$ cat src/rtl/oc0a_perst_seq.sv
`default_nettype none
// ============================================================================
//  Module   : oc0a_perst_seq
//  Purpose  : Reset and link bring-up sequencer for the downstream x4 NVMe
//             port (oc0a). Owns the slot PERST# and the root-port core reset,
//             gates both on host PERST# and refclk lock, holds PERST# for a
//             programmed minimum, then waits for link-up within a timeout and
//             retries a bounded number of times before declaring failure.
//  Revision : 1.0 - initial release
// ----------------------------------------------------------------------------
//  Ports
//    clk            in   1  free-running system clock (not oc0a refclk)
//    rstn           in   1  asynchronous active-low reset
//    host_perstn    in   1  host slot PERST#, async, synchronized inside
//    refclk_locked  in   1  oc0a refclk/GT lock, async, synchronized inside
//    link_up        in   1  root-port link-up, synchronous to clk
//    sw_reset_req   in   1  single-cycle re-sequence request
//    oc0a_perstn    out  1  downstream PERST# (registered)
//    rp_rstn        out  1  active-low root-port core reset (registered)
//    link_ready     out  1  high only in UP
//    fail           out  1  high only in FAIL
//    state          out  3  current state encoding
//    retry_cnt      out  4  consecutive link-up timeouts
//    down_cnt       out  8  link-loss events seen in UP, saturating
// ============================================================================
module oc0a_perst_seq #(
    parameter int T_PERST   = 25_000_000,
    parameter int T_LINK    = 25_000_000,
    parameter int MAX_RETRY = 3,
    parameter int CNT_W     = 32
) (
    input  logic       clk,
    input  logic       rstn,
    input  logic       host_perstn,
    input  logic       refclk_locked,
    input  logic       link_up,
    input  logic       sw_reset_req,
    output logic       oc0a_perstn,
    output logic       rp_rstn,
    output logic       link_ready,
    output logic       fail,
    output logic [2:0] state,
    output logic [3:0] retry_cnt,
    output logic [7:0] down_cnt
);

    typedef enum logic [2:0] {
        S_RESET    = 3'd0,
        S_WAIT_CLK = 3'd1,
        S_HOLD     = 3'd2,
        S_TRAIN    = 3'd3,
        S_UP       = 3'd4,
        S_FAIL     = 3'd5
    } state_t;

    localparam logic [CNT_W-1:0] C_PERST_LAST = CNT_W'(T_PERST - 1);
    localparam logic [CNT_W-1:0] C_LINK_LAST  = CNT_W'(T_LINK - 1);
    localparam logic [3:0]       C_MAX_RETRY  = 4'(MAX_RETRY);
    localparam logic [7:0]       C_DOWN_SAT   = 8'hFF;

    // ------------------------------------------------------------------------
    // Two-flop synchronizers for the asynchronous qualifiers
    // ------------------------------------------------------------------------
    logic [1:0] r_host_sync;
    logic [1:0] r_lock_sync;
    logic       w_host_ok;
    logic       w_lock_ok;

    always_ff @(posedge clk or negedge rstn) begin
        if (!rstn) begin
            r_host_sync <= 2'b00;
            r_lock_sync <= 2'b00;
        end else begin
            r_host_sync <= {r_host_sync[0], host_perstn};
            r_lock_sync <= {r_lock_sync[0], refclk_locked};
        end
    end

    assign w_host_ok = r_host_sync[1];
    assign w_lock_ok = r_lock_sync[1];

    // ------------------------------------------------------------------------
    // State and bookkeeping registers
    // ------------------------------------------------------------------------
    state_t           r_state;
    logic [CNT_W-1:0] r_cnt;
    logic [3:0]       r_retry_cnt;
    logic [7:0]       r_down_cnt;
    logic             r_perstn;
    logic             r_rp_rstn;
    logic             r_link_ready;
    logic             r_fail;

    state_t           w_state_nxt;
    logic [CNT_W-1:0] w_cnt_nxt;
    logic [3:0]       w_retry_nxt;
    logic [3:0]       w_retry_inc;
    logic [7:0]       w_down_nxt;
    logic             w_perstn_nxt;
    logic             w_rp_rstn_nxt;
    logic             w_link_ready_nxt;
    logic             w_fail_nxt;

    assign w_retry_inc = r_retry_cnt + 4'd1;

    // ------------------------------------------------------------------------
    // Next-state, counter and status decode
    // ------------------------------------------------------------------------
    always_comb begin
        w_state_nxt = r_state;
        w_retry_nxt = r_retry_cnt;
        w_down_nxt  = r_down_cnt;
        // The counter only runs while timing HOLD or TRAIN; every transition
        // below clears it explicitly so each window starts at zero.
        if ((r_state == S_HOLD) || (r_state == S_TRAIN)) begin
            w_cnt_nxt = r_cnt + CNT_W'(1);
        end else begin
            w_cnt_nxt = '0;
        end

        case (r_state)
            S_RESET: begin
                w_state_nxt = S_WAIT_CLK;
            end
            S_WAIT_CLK: begin
                if (w_host_ok && w_lock_ok) begin
                    w_state_nxt = S_HOLD;
                    w_cnt_nxt   = '0;
                end
            end
            S_HOLD: begin
                if (r_cnt == C_PERST_LAST) begin
                    w_state_nxt = S_TRAIN;
                    w_cnt_nxt   = '0;
                end
            end
            S_TRAIN: begin
                // Link-up is checked first so it wins over a timeout landing
                // on the same cycle.
                if (link_up) begin
                    w_state_nxt = S_UP;
                    w_retry_nxt = 4'd0;
                    w_cnt_nxt   = '0;
                end else if (r_cnt == C_LINK_LAST) begin
                    w_retry_nxt = w_retry_inc;
                    w_cnt_nxt   = '0;
                    if (w_retry_inc == C_MAX_RETRY) begin
                        w_state_nxt = S_FAIL;
                    end else begin
                        w_state_nxt = S_HOLD;
                    end
                end
            end
            S_UP: begin
                if (!link_up) begin
                    w_state_nxt = S_HOLD;
                    w_cnt_nxt   = '0;
                    if (r_down_cnt != C_DOWN_SAT) begin
                        w_down_nxt = r_down_cnt + 8'd1;
                    end
                end
            end
            S_FAIL: begin
                w_state_nxt = S_FAIL;
            end
            default: begin
                w_state_nxt = S_RESET;
                w_cnt_nxt   = '0;
            end
        endcase

        // Global overrides replace whatever the per-state step decided,
        // including any link-loss count it would have taken.
        if (!w_host_ok || !w_lock_ok) begin
            w_state_nxt = S_WAIT_CLK;
            w_cnt_nxt   = '0;
            w_retry_nxt = 4'd0;
            w_down_nxt  = r_down_cnt;
        end else if (sw_reset_req && (r_state != S_RESET) && (r_state != S_WAIT_CLK)) begin
            w_state_nxt = S_HOLD;
            w_cnt_nxt   = '0;
            w_retry_nxt = 4'd0;
            w_down_nxt  = r_down_cnt;
        end
    end

    // ------------------------------------------------------------------------
    // Output decode from the next state, so the registered outputs change on
    // the same edge as the state register.
    // ------------------------------------------------------------------------
    always_comb begin
        w_perstn_nxt     = 1'b0;
        w_rp_rstn_nxt    = 1'b0;
        w_link_ready_nxt = 1'b0;
        w_fail_nxt       = 1'b0;
        case (w_state_nxt)
            S_HOLD: begin
                w_rp_rstn_nxt = 1'b1;
            end
            S_TRAIN: begin
                w_perstn_nxt  = 1'b1;
                w_rp_rstn_nxt = 1'b1;
            end
            S_UP: begin
                w_perstn_nxt     = 1'b1;
                w_rp_rstn_nxt    = 1'b1;
                w_link_ready_nxt = 1'b1;
            end
            S_FAIL: begin
                w_rp_rstn_nxt = 1'b1;
                w_fail_nxt    = 1'b1;
            end
            default: begin
                w_perstn_nxt  = 1'b0;
                w_rp_rstn_nxt = 1'b0;
            end
        endcase
    end

    always_ff @(posedge clk or negedge rstn) begin
        if (!rstn) begin
            r_state      <= S_RESET;
            r_cnt        <= '0;
            r_retry_cnt  <= 4'd0;
            r_down_cnt   <= 8'd0;
            r_perstn     <= 1'b0;
            r_rp_rstn    <= 1'b0;
            r_link_ready <= 1'b0;
            r_fail       <= 1'b0;
        end else begin
            r_state      <= w_state_nxt;
            r_cnt        <= w_cnt_nxt;
            r_retry_cnt  <= w_retry_nxt;
            r_down_cnt   <= w_down_nxt;
            r_perstn     <= w_perstn_nxt;
            r_rp_rstn    <= w_rp_rstn_nxt;
            r_link_ready <= w_link_ready_nxt;
            r_fail       <= w_fail_nxt;
        end
    end

    assign oc0a_perstn = r_perstn;
    assign rp_rstn     = r_rp_rstn;
    assign link_ready  = r_link_ready;
    assign fail        = r_fail;
    assign state       = r_state;
    assign retry_cnt   = r_retry_cnt;
    assign down_cnt    = r_down_cnt;

endmodule
`default_nettype wire

$ cat config.mk
export PLATFORM = asap7
export DESIGN_NAME = oc0a_perst_seq
export DESIGN_NICKNAME = d
export VERILOG_FILES = /design/src/rtl/oc0a_perst_seq.sv
export SDC_FILE = /design/constraint.sdc
export NUM_CORES = 1
export LEC_CHECK = 0
export BUFFER_PORTS_ARGS = -buffer_cell BUFx2_ASAP7_75t_R
export CAP_MARGIN = 20
export CORE_ASPECT_RATIO = 0.8
export CORE_MARGIN = 2
export CORE_UTILIZATION = 54
export CORNER = TC
export CTS_BUF_LIST = BUFx16f_ASAP7_75t_R
export CTS_CLUSTER_DIAMETER = 40
export DETAILED_ROUTE_END_ITERATION = 12
export PLACE_DENSITY_LB_ADDON = 0.12
export SKIP_LAST_GASP = 1
export SYNTH_ARGS = -nofsm -noshare
export SYNTH_HDL_FRONTEND = slang
export SYNTH_SLANG_ARGS = --single-unit
$ cat constraint.sdc
# times in ps, capacitances in fF
create_clock -name clk -period 371 [get_ports clk]
set_clock_uncertainty 15 [all_clocks]
set_input_delay 18.55 -clock clk [delete_from_list [all_inputs] [get_ports clk]]
set_output_delay 18.55 -clock clk [all_outputs]
set_load 5 [all_outputs]
==> summary.txt, run 1 <==
Run status
  – Status: completed

STA
  – Period utilization: 98.1%
  – Slew Limit Fails: 0
  – Relative slew slack: 23.7%
  – FMAX: 2750 MHz
  – Final Hold Fails: 0
  – Setup violations, final: 0
  – Worst slew pin tran: 244 ps
  – Final min period: 364 ps
  – Unrepaired setup endpoints after global routing: false

Clock network
  – CTS Buf Count: 5
  – Reg clk slew, reported paths: 13 ps
  – Skew-Pair Late Insertion Delay: 42 ps
  – CTS tree: done
  – Clk buf depth: 2
  – CTS root buffer: BUFx16f
  – CTS sink count: 55
  – Post-CTS Setup Repair Bufs: 0
  – H-tree depth: 2

Logic synthesis
  – Syn Std Cell Area: 42.5 um^2
  – Synth Register Bits: 55
  – YS warnings: 1
  – Area leader, netlist: DFFASRHQNx1
  – Synth cell types: 27
  – Adder-cell share of the synthesized area: 0%
  – XOR/XNOR Fraction of Synth Area: 5.32%
  – Top post-synthesis cells by area: DFFASRHQNx1 (49%), AND3x1 (5.4%), NAND2x1 (4.3%)
  – Mean Syn Cell Area: 0.147 um^2
  – Compound-gate portion of the synthesized area: 10.8%
  – Post-synth top area share: 49.1%
  – Seq/Total Area, Yosys: 49.1%
  – Simple-gate share of the synthesized area: 30.2%
  – Post-Syn Instances: 288
  – Combinational family with the most area after synthesis: simple AND/OR/NAND/NOR gates

Global routing
  – Gr ovfl total: 0
  – M2 global-route usage: 13.5%
  – M4 usage: 1.91%
  – M3 global-route usage: 11.0%
  – Number of global-route vias before repair: 2660
  – Top Usage Layer GRT: M2
  – Pin count of the biggest net entering global routing: 56
  – GR Util All Layers: 5.66%
  – First-pass GRT wire length: 1270 um

Worst setup path
  – Type of origin of the critical path: register
  – CP Capture Type: register
  – Crit path max fanout: 7
  – Data arrival time of the critical path: 372 ps
  – WS Path Type: register to register
  – Worst reg-to-reg path cell count: 6
  – Req. time, crit path: 380 ps

Route
  – Via count: 2976
  – Vias per Instance: 6.66
  – Initial DRT Pass Iterations: 4
  – Routed len/inst: 1.71 um
  – Number of nets with antenna violations after routing: 0
  – 1st-iter DRT viols: 147
  – DR DRC count: 0
  – Routed wire length: 763 um

Placement
  – HPWL Detailed: 570 um
  – # placed instances: 431
  – Number of port buffers: 24
  – Placer Congestion: 0.552

Die
  – Die area: 166 um^2
  – Initial cell density of the core: 57.2%
  – Core area: 74.3 um^2
  – Die width: 13.9 um
  – Top Ports: 25
  – Chip Height: 11.9 um
  – Row cnt: 28

Final layout
  – Final core occ: 69.5%
  – FILL cells: 364
  – Fin cells: 447
  – Layout overhead on the synthesized area: 21.6%
  – Net count, final: 396
  – Share of layout cells above drive strength 1: 29.9%
  – N_diodes: 0

Power and ir drop
  – Max VDD drop: 0.00393 V
  – Pwr Density: 6100 nW/um^2
  – Net Sw Power: 94.5 uW
  – P_leak: 38.5 nW
  – Sequential group share of total power: 35.8%
  – Pint: 221 uW
  – Comb power frac: 11.1%
  – Clock power frac: 53.0%
  – Switching part of the total: 30.0%

Worst hold path
  – Worst Hold Class: input port to async pin

Job
  – Number of max-cap violations: 0
## worst max-delay path, cell delays in order (launching register included)
cell	delay, ps
DFFASRHQNx1	65
OR5x1	52
OR5x1	60
OR4x2	60
OR3x1	38
XOR2x2	35
AND2x2	19
## Yosys cell counts (all sizes together)
master / instances
AND2: 19
AND3: 26
AND4: 12
AND5: 5
AO21: 10
AO22: 1
AOI21: 4
AOI22: 2
BUF: 8
DFFASRHQN: 55
INV: 30
NAND2: 21
NAND3: 1
NOR2: 11
OA21: 5
OA211: 7
OAI21: 13
OR2: 13
OR3: 16
OR4: 9
OR5: 5
TIEHI: 1
XNOR2: 9
XOR2: 5
## through the flow
stage / worst slack (ps) / hold WS, ps / setup TNS [ps] / power (mW) / instance area [um^2]
after global routing: 0.641 / 14.3 / 0 / 0.324 / 51.6
after detailed placement: 7.65 / 9.09 / 0 / 0.149 / 49.1
final: 7.20 / 5.43 / 0 / 0.315 / 51.6
after CTS: 4.91 / 12.3 / 0 / 0.316 / 51.6
after floorplan: -12.1 / -17.6 / -41.1 / 0.140 / 44.8
after global placement: 13.5 / 9.08 / 0 / 0.148 / 49.1
## cells in the final DEF (no fill, tap or decap), types with 2 or more instances in the layout
cell type / count
NOR2x1: 11
XOR2x2: 5
AND3x1: 26
BUFx2: 32
TIEHIx1: 55
AND5x1: 5
OA211x2: 7
AOI22x1: 2
XNOR2x2: 8
OR5x1: 5
OR4x1: 7
BUFx16f: 5
OR2x2: 13
OAI21x1: 13
AO21x1: 10
DFFASRHQNx1: 55
AOI21x1: 4
OR3x1: 15
OA21x2: 5
AND2x2: 18
AND4x1: 12
NAND2x1: 21
INVx1: 30
BUFx3: 17
OR4x2: 2
## timing repair
item | in CTS | in global routing
setup endpoints to repair | 0 | 1
endpoints found under the hold margin | 4 | 0
resized for setup | 0 | 1
hold buffers | 8 | 0
## worst paths after layout
| check | start | slack, ps | to |
|---|---|---|---|
| worst max-delay path | r_cnt[3] | 7 | r_cnt[31] |
| worst min-delay path | rstn | 5 | r_cnt[20] |
| worst max register to register | r_cnt[3] | 7 | r_cnt[31] |
| worst min register to register | r_lock_sync[0] | 32 | r_lock_sync[1] |
| max in group asynchronous | rstn | 282 | fail |
| min in group clk | sw_reset_req | 12 | retry_cnt[0] |
## final cells by class
cell class	count	area, um^2	area share [%]
Clock buffer	5	1.60	3.11
Clock inverter	3	0.292	0.565
Inverter	30	1.31	2.54
Multi-Input combinational cell	194	19.7	38.2
Sequential cell	55	20.8	40.4
Tap cell	56	1.63	3.16
Tie cell	55	2.41	4.66
Timing Repair Buffer	49	3.82	7.40
## state kept, by name, summed over array words and instances, names as in the netlist
signal	count
r_cnt	32
r_lock_sync	2
oc0a_perstn	1
down_cnt	8
fail	1
state	3
link_ready	1
rp_rstn	1
retry_cnt	4
r_host_sync	2
## power by group through the flow
| stage | Sequential, mW | Clock (mW) | Combinational, mW |
|---|---|---|---|
| 2_1_floorplan | 0.115 | 0 | 0.0252 |
| 3_5_place_dp | 0.115 | 0 | 0.0336 |
| 3_3_place_gp | 0.115 | 0 | 0.0334 |
| 5_1_grt | 0.113 | 0.174 | 0.0371 |
| 4_1_cts | 0.113 | 0.169 | 0.0350 |
| 6_report | 0.113 | 0.167 | 0.0351 |
## per-layer routing
metal / wire, um / part of all wire [%] / vias up
M1: - / - / 1138
M2: 292 / 38 / 1633
M3: 365 / 48 / 185
M4: 86 / 11 / 20
M5: 19 / 2.5 / 0
M6: 0 / 0 / 0
M7: 0 / 0 / -
## cell families (layout without fill, tap and decap cells)
family,Yosys count,after routing
xor gates and xnor gates,14,14
and+or+nand+nor,138,138
other,1,55
DFF,55,55
buffers and inverters,38,87
AOI/OAI and AO/OA,42,42
No activity file was read; power rests on OpenSTA's default activity.
==> run 2: changes to the inputs <==
--- a/config.mk
+++ b/config.mk
@@ -9,9 +9,9 @@
 export CAP_MARGIN = 20
 export CORE_ASPECT_RATIO = 0.8
 export CORE_MARGIN = 2
-export CORE_UTILIZATION = 54
+export CORE_UTILIZATION = 55
 export CORNER = TC
-export CTS_BUF_LIST = BUFx16f_ASAP7_75t_R
+export CTS_BUF_LIST = BUFx2_ASAP7_75t_R
 export CTS_CLUSTER_DIAMETER = 40
 export DETAILED_ROUTE_END_ITERATION = 12
 export PLACE_DENSITY_LB_ADDON = 0.12
==> run 2 against run 1 <==
  * Via count rose by 0.84%
  * Utilization rose by 0.49 points
  * Maximum frequency rose by 0.23%
  * First-iteration DRC count fell by 58%
  * Clock power fell by 56%
  * Routed wire length fell by 1.7%
  * Register-to-register slack barely moved
  * Setup slack improved by 0.83 ps
==> summary.txt, run 2 (same netlist as run 1, synthesis figures left out) <==
Power and ir drop
  – Total Power: 221 uW (-30%)
  – Sequential group share of total power: 50.3% (+15 points)
  – P_leak: 38.1 nW (-1.1%)
  – Switching part of the total: 37.1% (+7.1 points)
  – Clock power frac: 33.3% (-20 points)
  – Pint: 139 uW (-37%)
  – Net Sw Power: 81.8 uW (-13%)
  – Comb power frac: 16.4% (+5.3 points)
  – Max VDD drop: 0.00181 V (-54%)
  – Pwr Density: 4290 nW/um^2 (-30%)

STA
  – Relative slew slack: 18.5% (-5.2 points)
  – Setup violations, final: 0 (unchanged)
  – FMAX: 2760 MHz (+0.23%)
  – Unrepaired setup endpoints after global routing: true
  – Period utilization: 97.8% (-0.22 points)
  – Final min period: 363 ps (-0.832 ps)
  – Hold Slack: 1.96 ps (-3.47 ps)
  – Slew Limit Fails: 0 (unchanged)
  – Final Hold Fails: 0 (unchanged)
  – Worst slew pin tran: 261 ps (+16.6 ps)

Die
  – Die area: 164 um^2 (-1.3%)
  – Core area: 73.5 um^2 (-1.1%)
  – Top Ports: 25 (unchanged)
  – Initial cell density of the core: 57.8% (+0.64 points)
  – Die width: 13.8 um (-0.65%)
  – Row cnt: 28 (unchanged)
  – Chip Height: 11.9 um (-0.61%)

Route
  – Number of nets with antenna violations after routing: 0 (unchanged)
  – DR DRC count: 0 (unchanged)
  – Initial DRT Pass Iterations: 4 (unchanged)
  – Routed len/inst: 1.63 um (-4.5%)
  – Via count: 3001 (+0.84%)
  – Vias per Instance: 6.52 (-2.0%)
  – 1st-iter DRT viols: 62 (-58%)
  – Routed wire length: 750 um (-1.7%)

Job
  – Number of max-cap violations: 0 (unchanged)

Run status
  – Status: completed

Worst setup path
  – Worst Setup SP: r_cnt[4]
  – Crit-path slowest cell: DFFASRHQNx1
  – Data arrival time of the critical path: 393 ps (+20 ps)
  – Type of origin of the critical path: register
  – CP Capture Type: register
  – CP max stage delay: 70 ps (+5 ps)
  – CP Capture Point: r_cnt[31]
  – Req. time, crit path: 401 ps (+21 ps)
  – Critical path's top delay family: simple AND/OR/NAND/NOR gates
  – Worst r2r src: r_cnt[4]
  – Crit path max fanout: 7 (unchanged)
  – Worst-path cell chain: OR5x1 -> OR5x1 -> OR4x2 -> OR3x1 -> XOR2x2 -> AND2x2
  – Setup slack, reg-to-reg: 8 ps (about the same)
  – Critical path's most frequent cell: OR5x1
  – Buf/Inv on CP: 0 (unchanged)
  – Worst reg-to-reg path cell count: 6 (unchanged)
  – WS Path Type: register to register
  – Worst reg2reg endpoint: r_cnt[31]
  – CP Depth: 6 (unchanged)

Clock network
  – Clk buf depth: 2 (unchanged)
  – CTS tree: done
  – Reg clk slew, reported paths: 49 ps (+36 ps)
  – CTS root buffer: BUFx2
  – CTS Buf Count: 5 (unchanged)
  – CTS sink count: 55 (unchanged)
  – H-tree depth: 2 (unchanged)
  – Skew-Pair Late Insertion Delay: 59 ps (+17 ps)

Global routing
  – Pin count of the biggest net entering global routing: 56 (unchanged)
  – Number of global-route vias before repair: 2642 (-0.68%)
  – First-pass GRT wire length: 1230 um (-3.1%)
  – Gr ovfl total: 0 (unchanged)
  – GR Util All Layers: 5.59% (-0.077 points)

Final layout
  – Final core occ: 70.0% (+0.49 points)
  – Fin cells: 460 (+2.9%)
  – Layout overhead on the synthesized area: 21.1%
  – N_diodes: 0 (unchanged)
  – Most frequent cells in the layout: DFFASRHQNx1 (55), TIEHIx1 (55), BUFx2 (44)
  – Number of flip-flops under the largest register name: 32 (unchanged)
  – Share of layout cells above drive strength 1: 32.2% (+2.3 points)
  – Post-route cell area: 51.4 um^2 (-0.40%)
  – Most flops, register: r_cnt
  – Net count, final: 409 (+3.3%)
  – FILL cells: 400 (+9.9%)

Placement
  – HPWL Detailed: 568 um (-0.42%)
  – Placed Area: 49.6 um^2 (+1.0%)
  – Placer Congestion: 0.547 (-0.89%)
  – # placed instances: 436 (+1.2%)
  – Number of port buffers: 24 (unchanged)

Worst hold path
  – Worst Hold Class: input port to register
run 2: metrics by stage:
stage | setup WS [ps] | setup TNS, ps
6_report | 8.03 | 0
5_1_grt | -0.345 | -0.345
4_1_cts | 1.53 | 0
3_5_place_dp | 11.1 | 0
3_3_place_gp | 13.3 | 0
2_1_floorplan | -12.1 | -41.1
run 2: layout make-up:
type	count	area, um^2	share of cell area, %
well taps	56	1.63	3.18
clock inverters	3	0.233	0.454
flip-flops and latches	55	20.8	40.5
multi-input cells	194	19.7	38.3
inverters	30	1.31	2.55
tie cells	55	2.41	4.68
repair buffers	62	4.91	9.55
clock buffers	5	0.365	0.709
run 2: worst min-delay path by stage:
stage,start,end,slack [ps],cells after the start
final,sw_reset_req,retry_cnt[0],2,5
after detailed placement,host_perstn,r_host_sync[0],9,1
after global placement,host_perstn,r_host_sync[0],9,1
after floorplan,rstn,down_cnt[0],-18,0
after global routing,sw_reset_req,retry_cnt[0],1,5
after CTS,sw_reset_req,retry_cnt[0],0.8,5
run 2: metal layers:
metal	GRT usage [%]	up-vias	routed length [um]	part of all wire (%)
M4	2.02	16	82	11
M6	0	0	0	0
M1	-	1164	-	-
M3	10.8	166	347	46
M2	13.5	1655	302	40
M7	0	-	0	0
M5	0.910	0	17	2.3
run 2: worst register-to-register path: cells and delay by family (launching register included):
family	cells	stage delay, ps
simple gates	5	229
flops	1	70
xor+xnor	1	35
run 2: timing repair:
action	in CTS	in global routing
resized for setup	0	1
endpoints found under the hold margin	64	3
setup buffers	0	1
hold buffers	14	1
setup endpoints to repair	0	2
run 2: power groups by stage:
stage / Combinational [mW] / Sequential, mW / Clock [mW]
finish: 0.0362 / 0.111 / 0.0735
global route: 0.0384 / 0.111 / 0.0790
CTS: 0.0361 / 0.111 / 0.0742
detailed placement: 0.0338 / 0.115 / 0
global placement: 0.0336 / 0.115 / 0
floorplan: 0.0252 / 0.115 / 0
==> run 3: changes to the inputs <==
==> constraint.sdc (replaced) <==
# times in ps, capacitances in fF
create_clock -name clk -period 390 [get_ports clk]
set_clock_uncertainty 15 [all_clocks]
set_input_delay 19.5 -clock clk [delete_from_list [all_inputs] [get_ports clk]]
set_output_delay 19.5 -clock clk [all_outputs]
set_load 5 [all_outputs]
==> run 3 against run 2 <==
  * Register-to-register slack gained 7 ps
  * Sequential share of layout area grew 0.79 points
  * Combinational power shrank 4%
  * Die area is the same
  * Total power shrank 5.7%
  * Clock power shrank 7.3%
  * Global-route usage grew 0.23 points
  * First-iteration DRC count grew 81%
  * Non-clock buffer count shrank 11
  * Cell count shrank 2.4%
==> summary.txt, run 3 (same netlist as run 1, synthesis figures left out) <==
Route
  – DR DRC count: 0 (unchanged)
  – Routed wire length: 764 um (+1.9%)
  – 1st-iter DRT viols: 112 (+81%)
  – Via count: 3020 (+0.63%)
  – Routed len/inst: 1.70 um (+4.4%)
  – Vias per Instance: 6.73 (+3.1%)
  – Wl on M2: 289 um (-4.3%)
  – Initial DRT Pass Iterations: 4 (unchanged)
  – WL M3: 375 um (+8.1%)
  – M4 WL post-DR: 81 um (-1.2%)
  – Number of nets with antenna violations after routing: 0 (unchanged)

Run status
  – Status: completed

Worst setup path
  – CP max stage delay: 77 ps (+7 ps)
  – Critical path's most frequent cell: OR5x1
  – Crit path max fanout: 7 (unchanged)
  – Worst reg-to-reg path cell count: 6 (unchanged)
  – Req. time, crit path: 419 ps (+19 ps)
  – Crit-path slowest cell: DFFASRHQNx1
  – Worst reg2reg endpoint: r_cnt[31]
  – Type of origin of the critical path: register
  – Data arrival time of the critical path: 405 ps (+12 ps)
  – Critical path's top delay family: simple AND/OR/NAND/NOR gates
  – Buf/Inv on CP: 0 (unchanged)
  – CP Capture Type: register
  – Worst r2r src: r_cnt[2]
  – Worst-path cell chain: OR5x1 -> OR5x1 -> OR4x1 -> OR3x1 -> XOR2x2 -> AND2x2
  – WS Path Type: register to register
  – Setup slack, reg-to-reg: 15 ps (+7 ps)
  – CP Depth: 6 (unchanged)

Die
  – Die area: 164 um^2 (unchanged)
  – Top Ports: 25 (unchanged)
  – Row cnt: 28 (unchanged)
  – Die width: 13.8 um (unchanged)
  – Core area: 73.5 um^2 (unchanged)
  – Initial cell density of the core: 57.8% (unchanged)
  – Chip Height: 11.9 um (unchanged)

Worst hold path
  – Worst Hold End: retry_cnt[3]
  – Hold path start: link_up
  – Worst Hold Class: input port to register
  – Hold Path Stages: 4 (-1)

STA
  – Period utilization: 96.2% (-1.6 points)
  – Final TNS setup: 0 ps (unchanged)
  – Setup violations, final: 0 (unchanged)
  – Slew Limit Fails: 0 (unchanged)
  – Final Hold Fails: 0 (unchanged)
  – Relative slew slack: 20.2% (+1.6 points)
  – Final min period: 375 ps (+12.2 ps)
  – Unrepaired setup endpoints after global routing: false
  – Worst slew pin tran: 255 ps (-5.24 ps)
  – FMAX: 2670 MHz (-3.3%)

Clock network
  – H-tree depth: 2 (unchanged)
  – Skew-Pair Late Insertion Delay: 60 ps (about the same)
  – Clk buf depth: 2 (unchanged)
  – CTS root buffer: BUFx2
  – CTS Buf Count: 5 (unchanged)
  – CTS sink count: 55 (unchanged)
  – Reg clk slew, reported paths: 51 ps (+2 ps)
  – CTS tree: done
  – Post-cts sizing count: 0 (unchanged)

Global routing
  – Gr ovfl total: 0 (unchanged)
  – GR Util All Layers: 5.81% (+0.23 points)
  – Number of global-route vias before repair: 2805 (+6.2%)
  – Pin count of the biggest net entering global routing: 56 (unchanged)
  – First-pass GRT wire length: 1300 um (+6.3%)

Final layout
  – Most frequent cells in the layout: DFFASRHQNx1 (55), TIEHIx1 (55), BUFx2 (44)
  – N_diodes: 0 (unchanged)
  – Fin cells: 449 (-2.4%)
  – Most flops, register: r_cnt
  – Layout overhead on the synthesized area: 18.8%
  – Share of layout cells above drive strength 1: 29.8% (-2.4 points)
  – Net count, final: 398 (-2.7%)
  – Number of flip-flops under the largest register name: 32 (unchanged)

Placement
  – Number of port buffers: 24 (unchanged)
  – # placed instances: 426 (-2.3%)
  – HPWL Detailed: 569 um (+0.21%)
  – Placer Congestion: 0.541 (-1.1%)

Power and ir drop
  – Max VDD drop: 0.00164 V (-9.6%)
  – P_leak: 35.9 nW (-5.8%)
  – Pwr Density: 4130 nW/um^2 (-3.9%)

Job
  – Number of max-cap violations: 0 (unchanged)
run 3: cell types whose count changed in the layout (fill, tap and decap cells not counted):
cell    previous run  this run
BUFx3             22        10
OR3x2              1         0
BUFx6f             1         2
INVx6              1         0
OR4x2              2         1
INVx3              0         1
OR4x1              7         8
OR3x1             15        16
run 3: through the flow:
stage               util (%)  hold WS (ps)  power, mW  instance area (um^2)  setup slack (ps)
finish                  68.7          3.37      0.208                  50.4              14.8
global route            68.7         0.737      0.216                  50.4              5.98
CTS                     68.6         0.945      0.209                  50.4              14.4
detailed placement      66.4          10.1      0.142                  48.8              21.9
global placement        66.4          10.1      0.141                  48.8              25.4
floorplan                  -         -16.7      0.133                  44.8              2.81
run 3: worst max-delay path by stage:
stage,end,start
after detailed placement,r_cnt[31],r_cnt[2]
after global placement,r_cnt[31],r_cnt[2]
after CTS,r_cnt[31],r_cnt[2]
after global routing,r_cnt[31],r_cnt[2]
final,r_cnt[31],r_cnt[2]
after floorplan,r_cnt[31],r_cnt[0]
run 3: layout make-up:
cell class | instances | area, um^2
Clock buffer | 5 | 0.365
Sequential cell | 55 | 20.8
Tap cell | 56 | 1.63
Clock inverter | 3 | 0.190
Tie cell | 55 | 2.41
Fill cell | 412 | 23.0
Multi-Input combinational cell | 194 | 19.7
Inverter | 30 | 1.31
Timing Repair Buffer | 51 | 4.01
run 3: metal layers:
layer	GRT usage (%)	vias to the layer above	share of wire [%]
M1	-	1142	-
M2	13.8	1676	38
M3	11.5	184	49
M4	1.98	18	11
M5	0.910	0	2.2
M6	0	0	0
M7	0	-	0
run 3: worst reg2reg max path, delay by kind of cell (launching register included):
| kind | cells | stage delay (ps) |
|---|---|---|
| flip-flops | 1 | 77 |
| XOR/XNOR | 1 | 35 |
| AND/OR/NAND/NOR | 5 | 235 |
run 3: timing repair:
item / in CTS / in global routing
hold endpoints to repair: 63 / 3
setup buffers: 0 / 0
hold buffers: 14 / 1
run 3: power breakdown:
part	internal (mW)	switching, mW
combinational	0.0125	0.0221
clock	0.0157	0.0523
sequential	0.103	0.00258
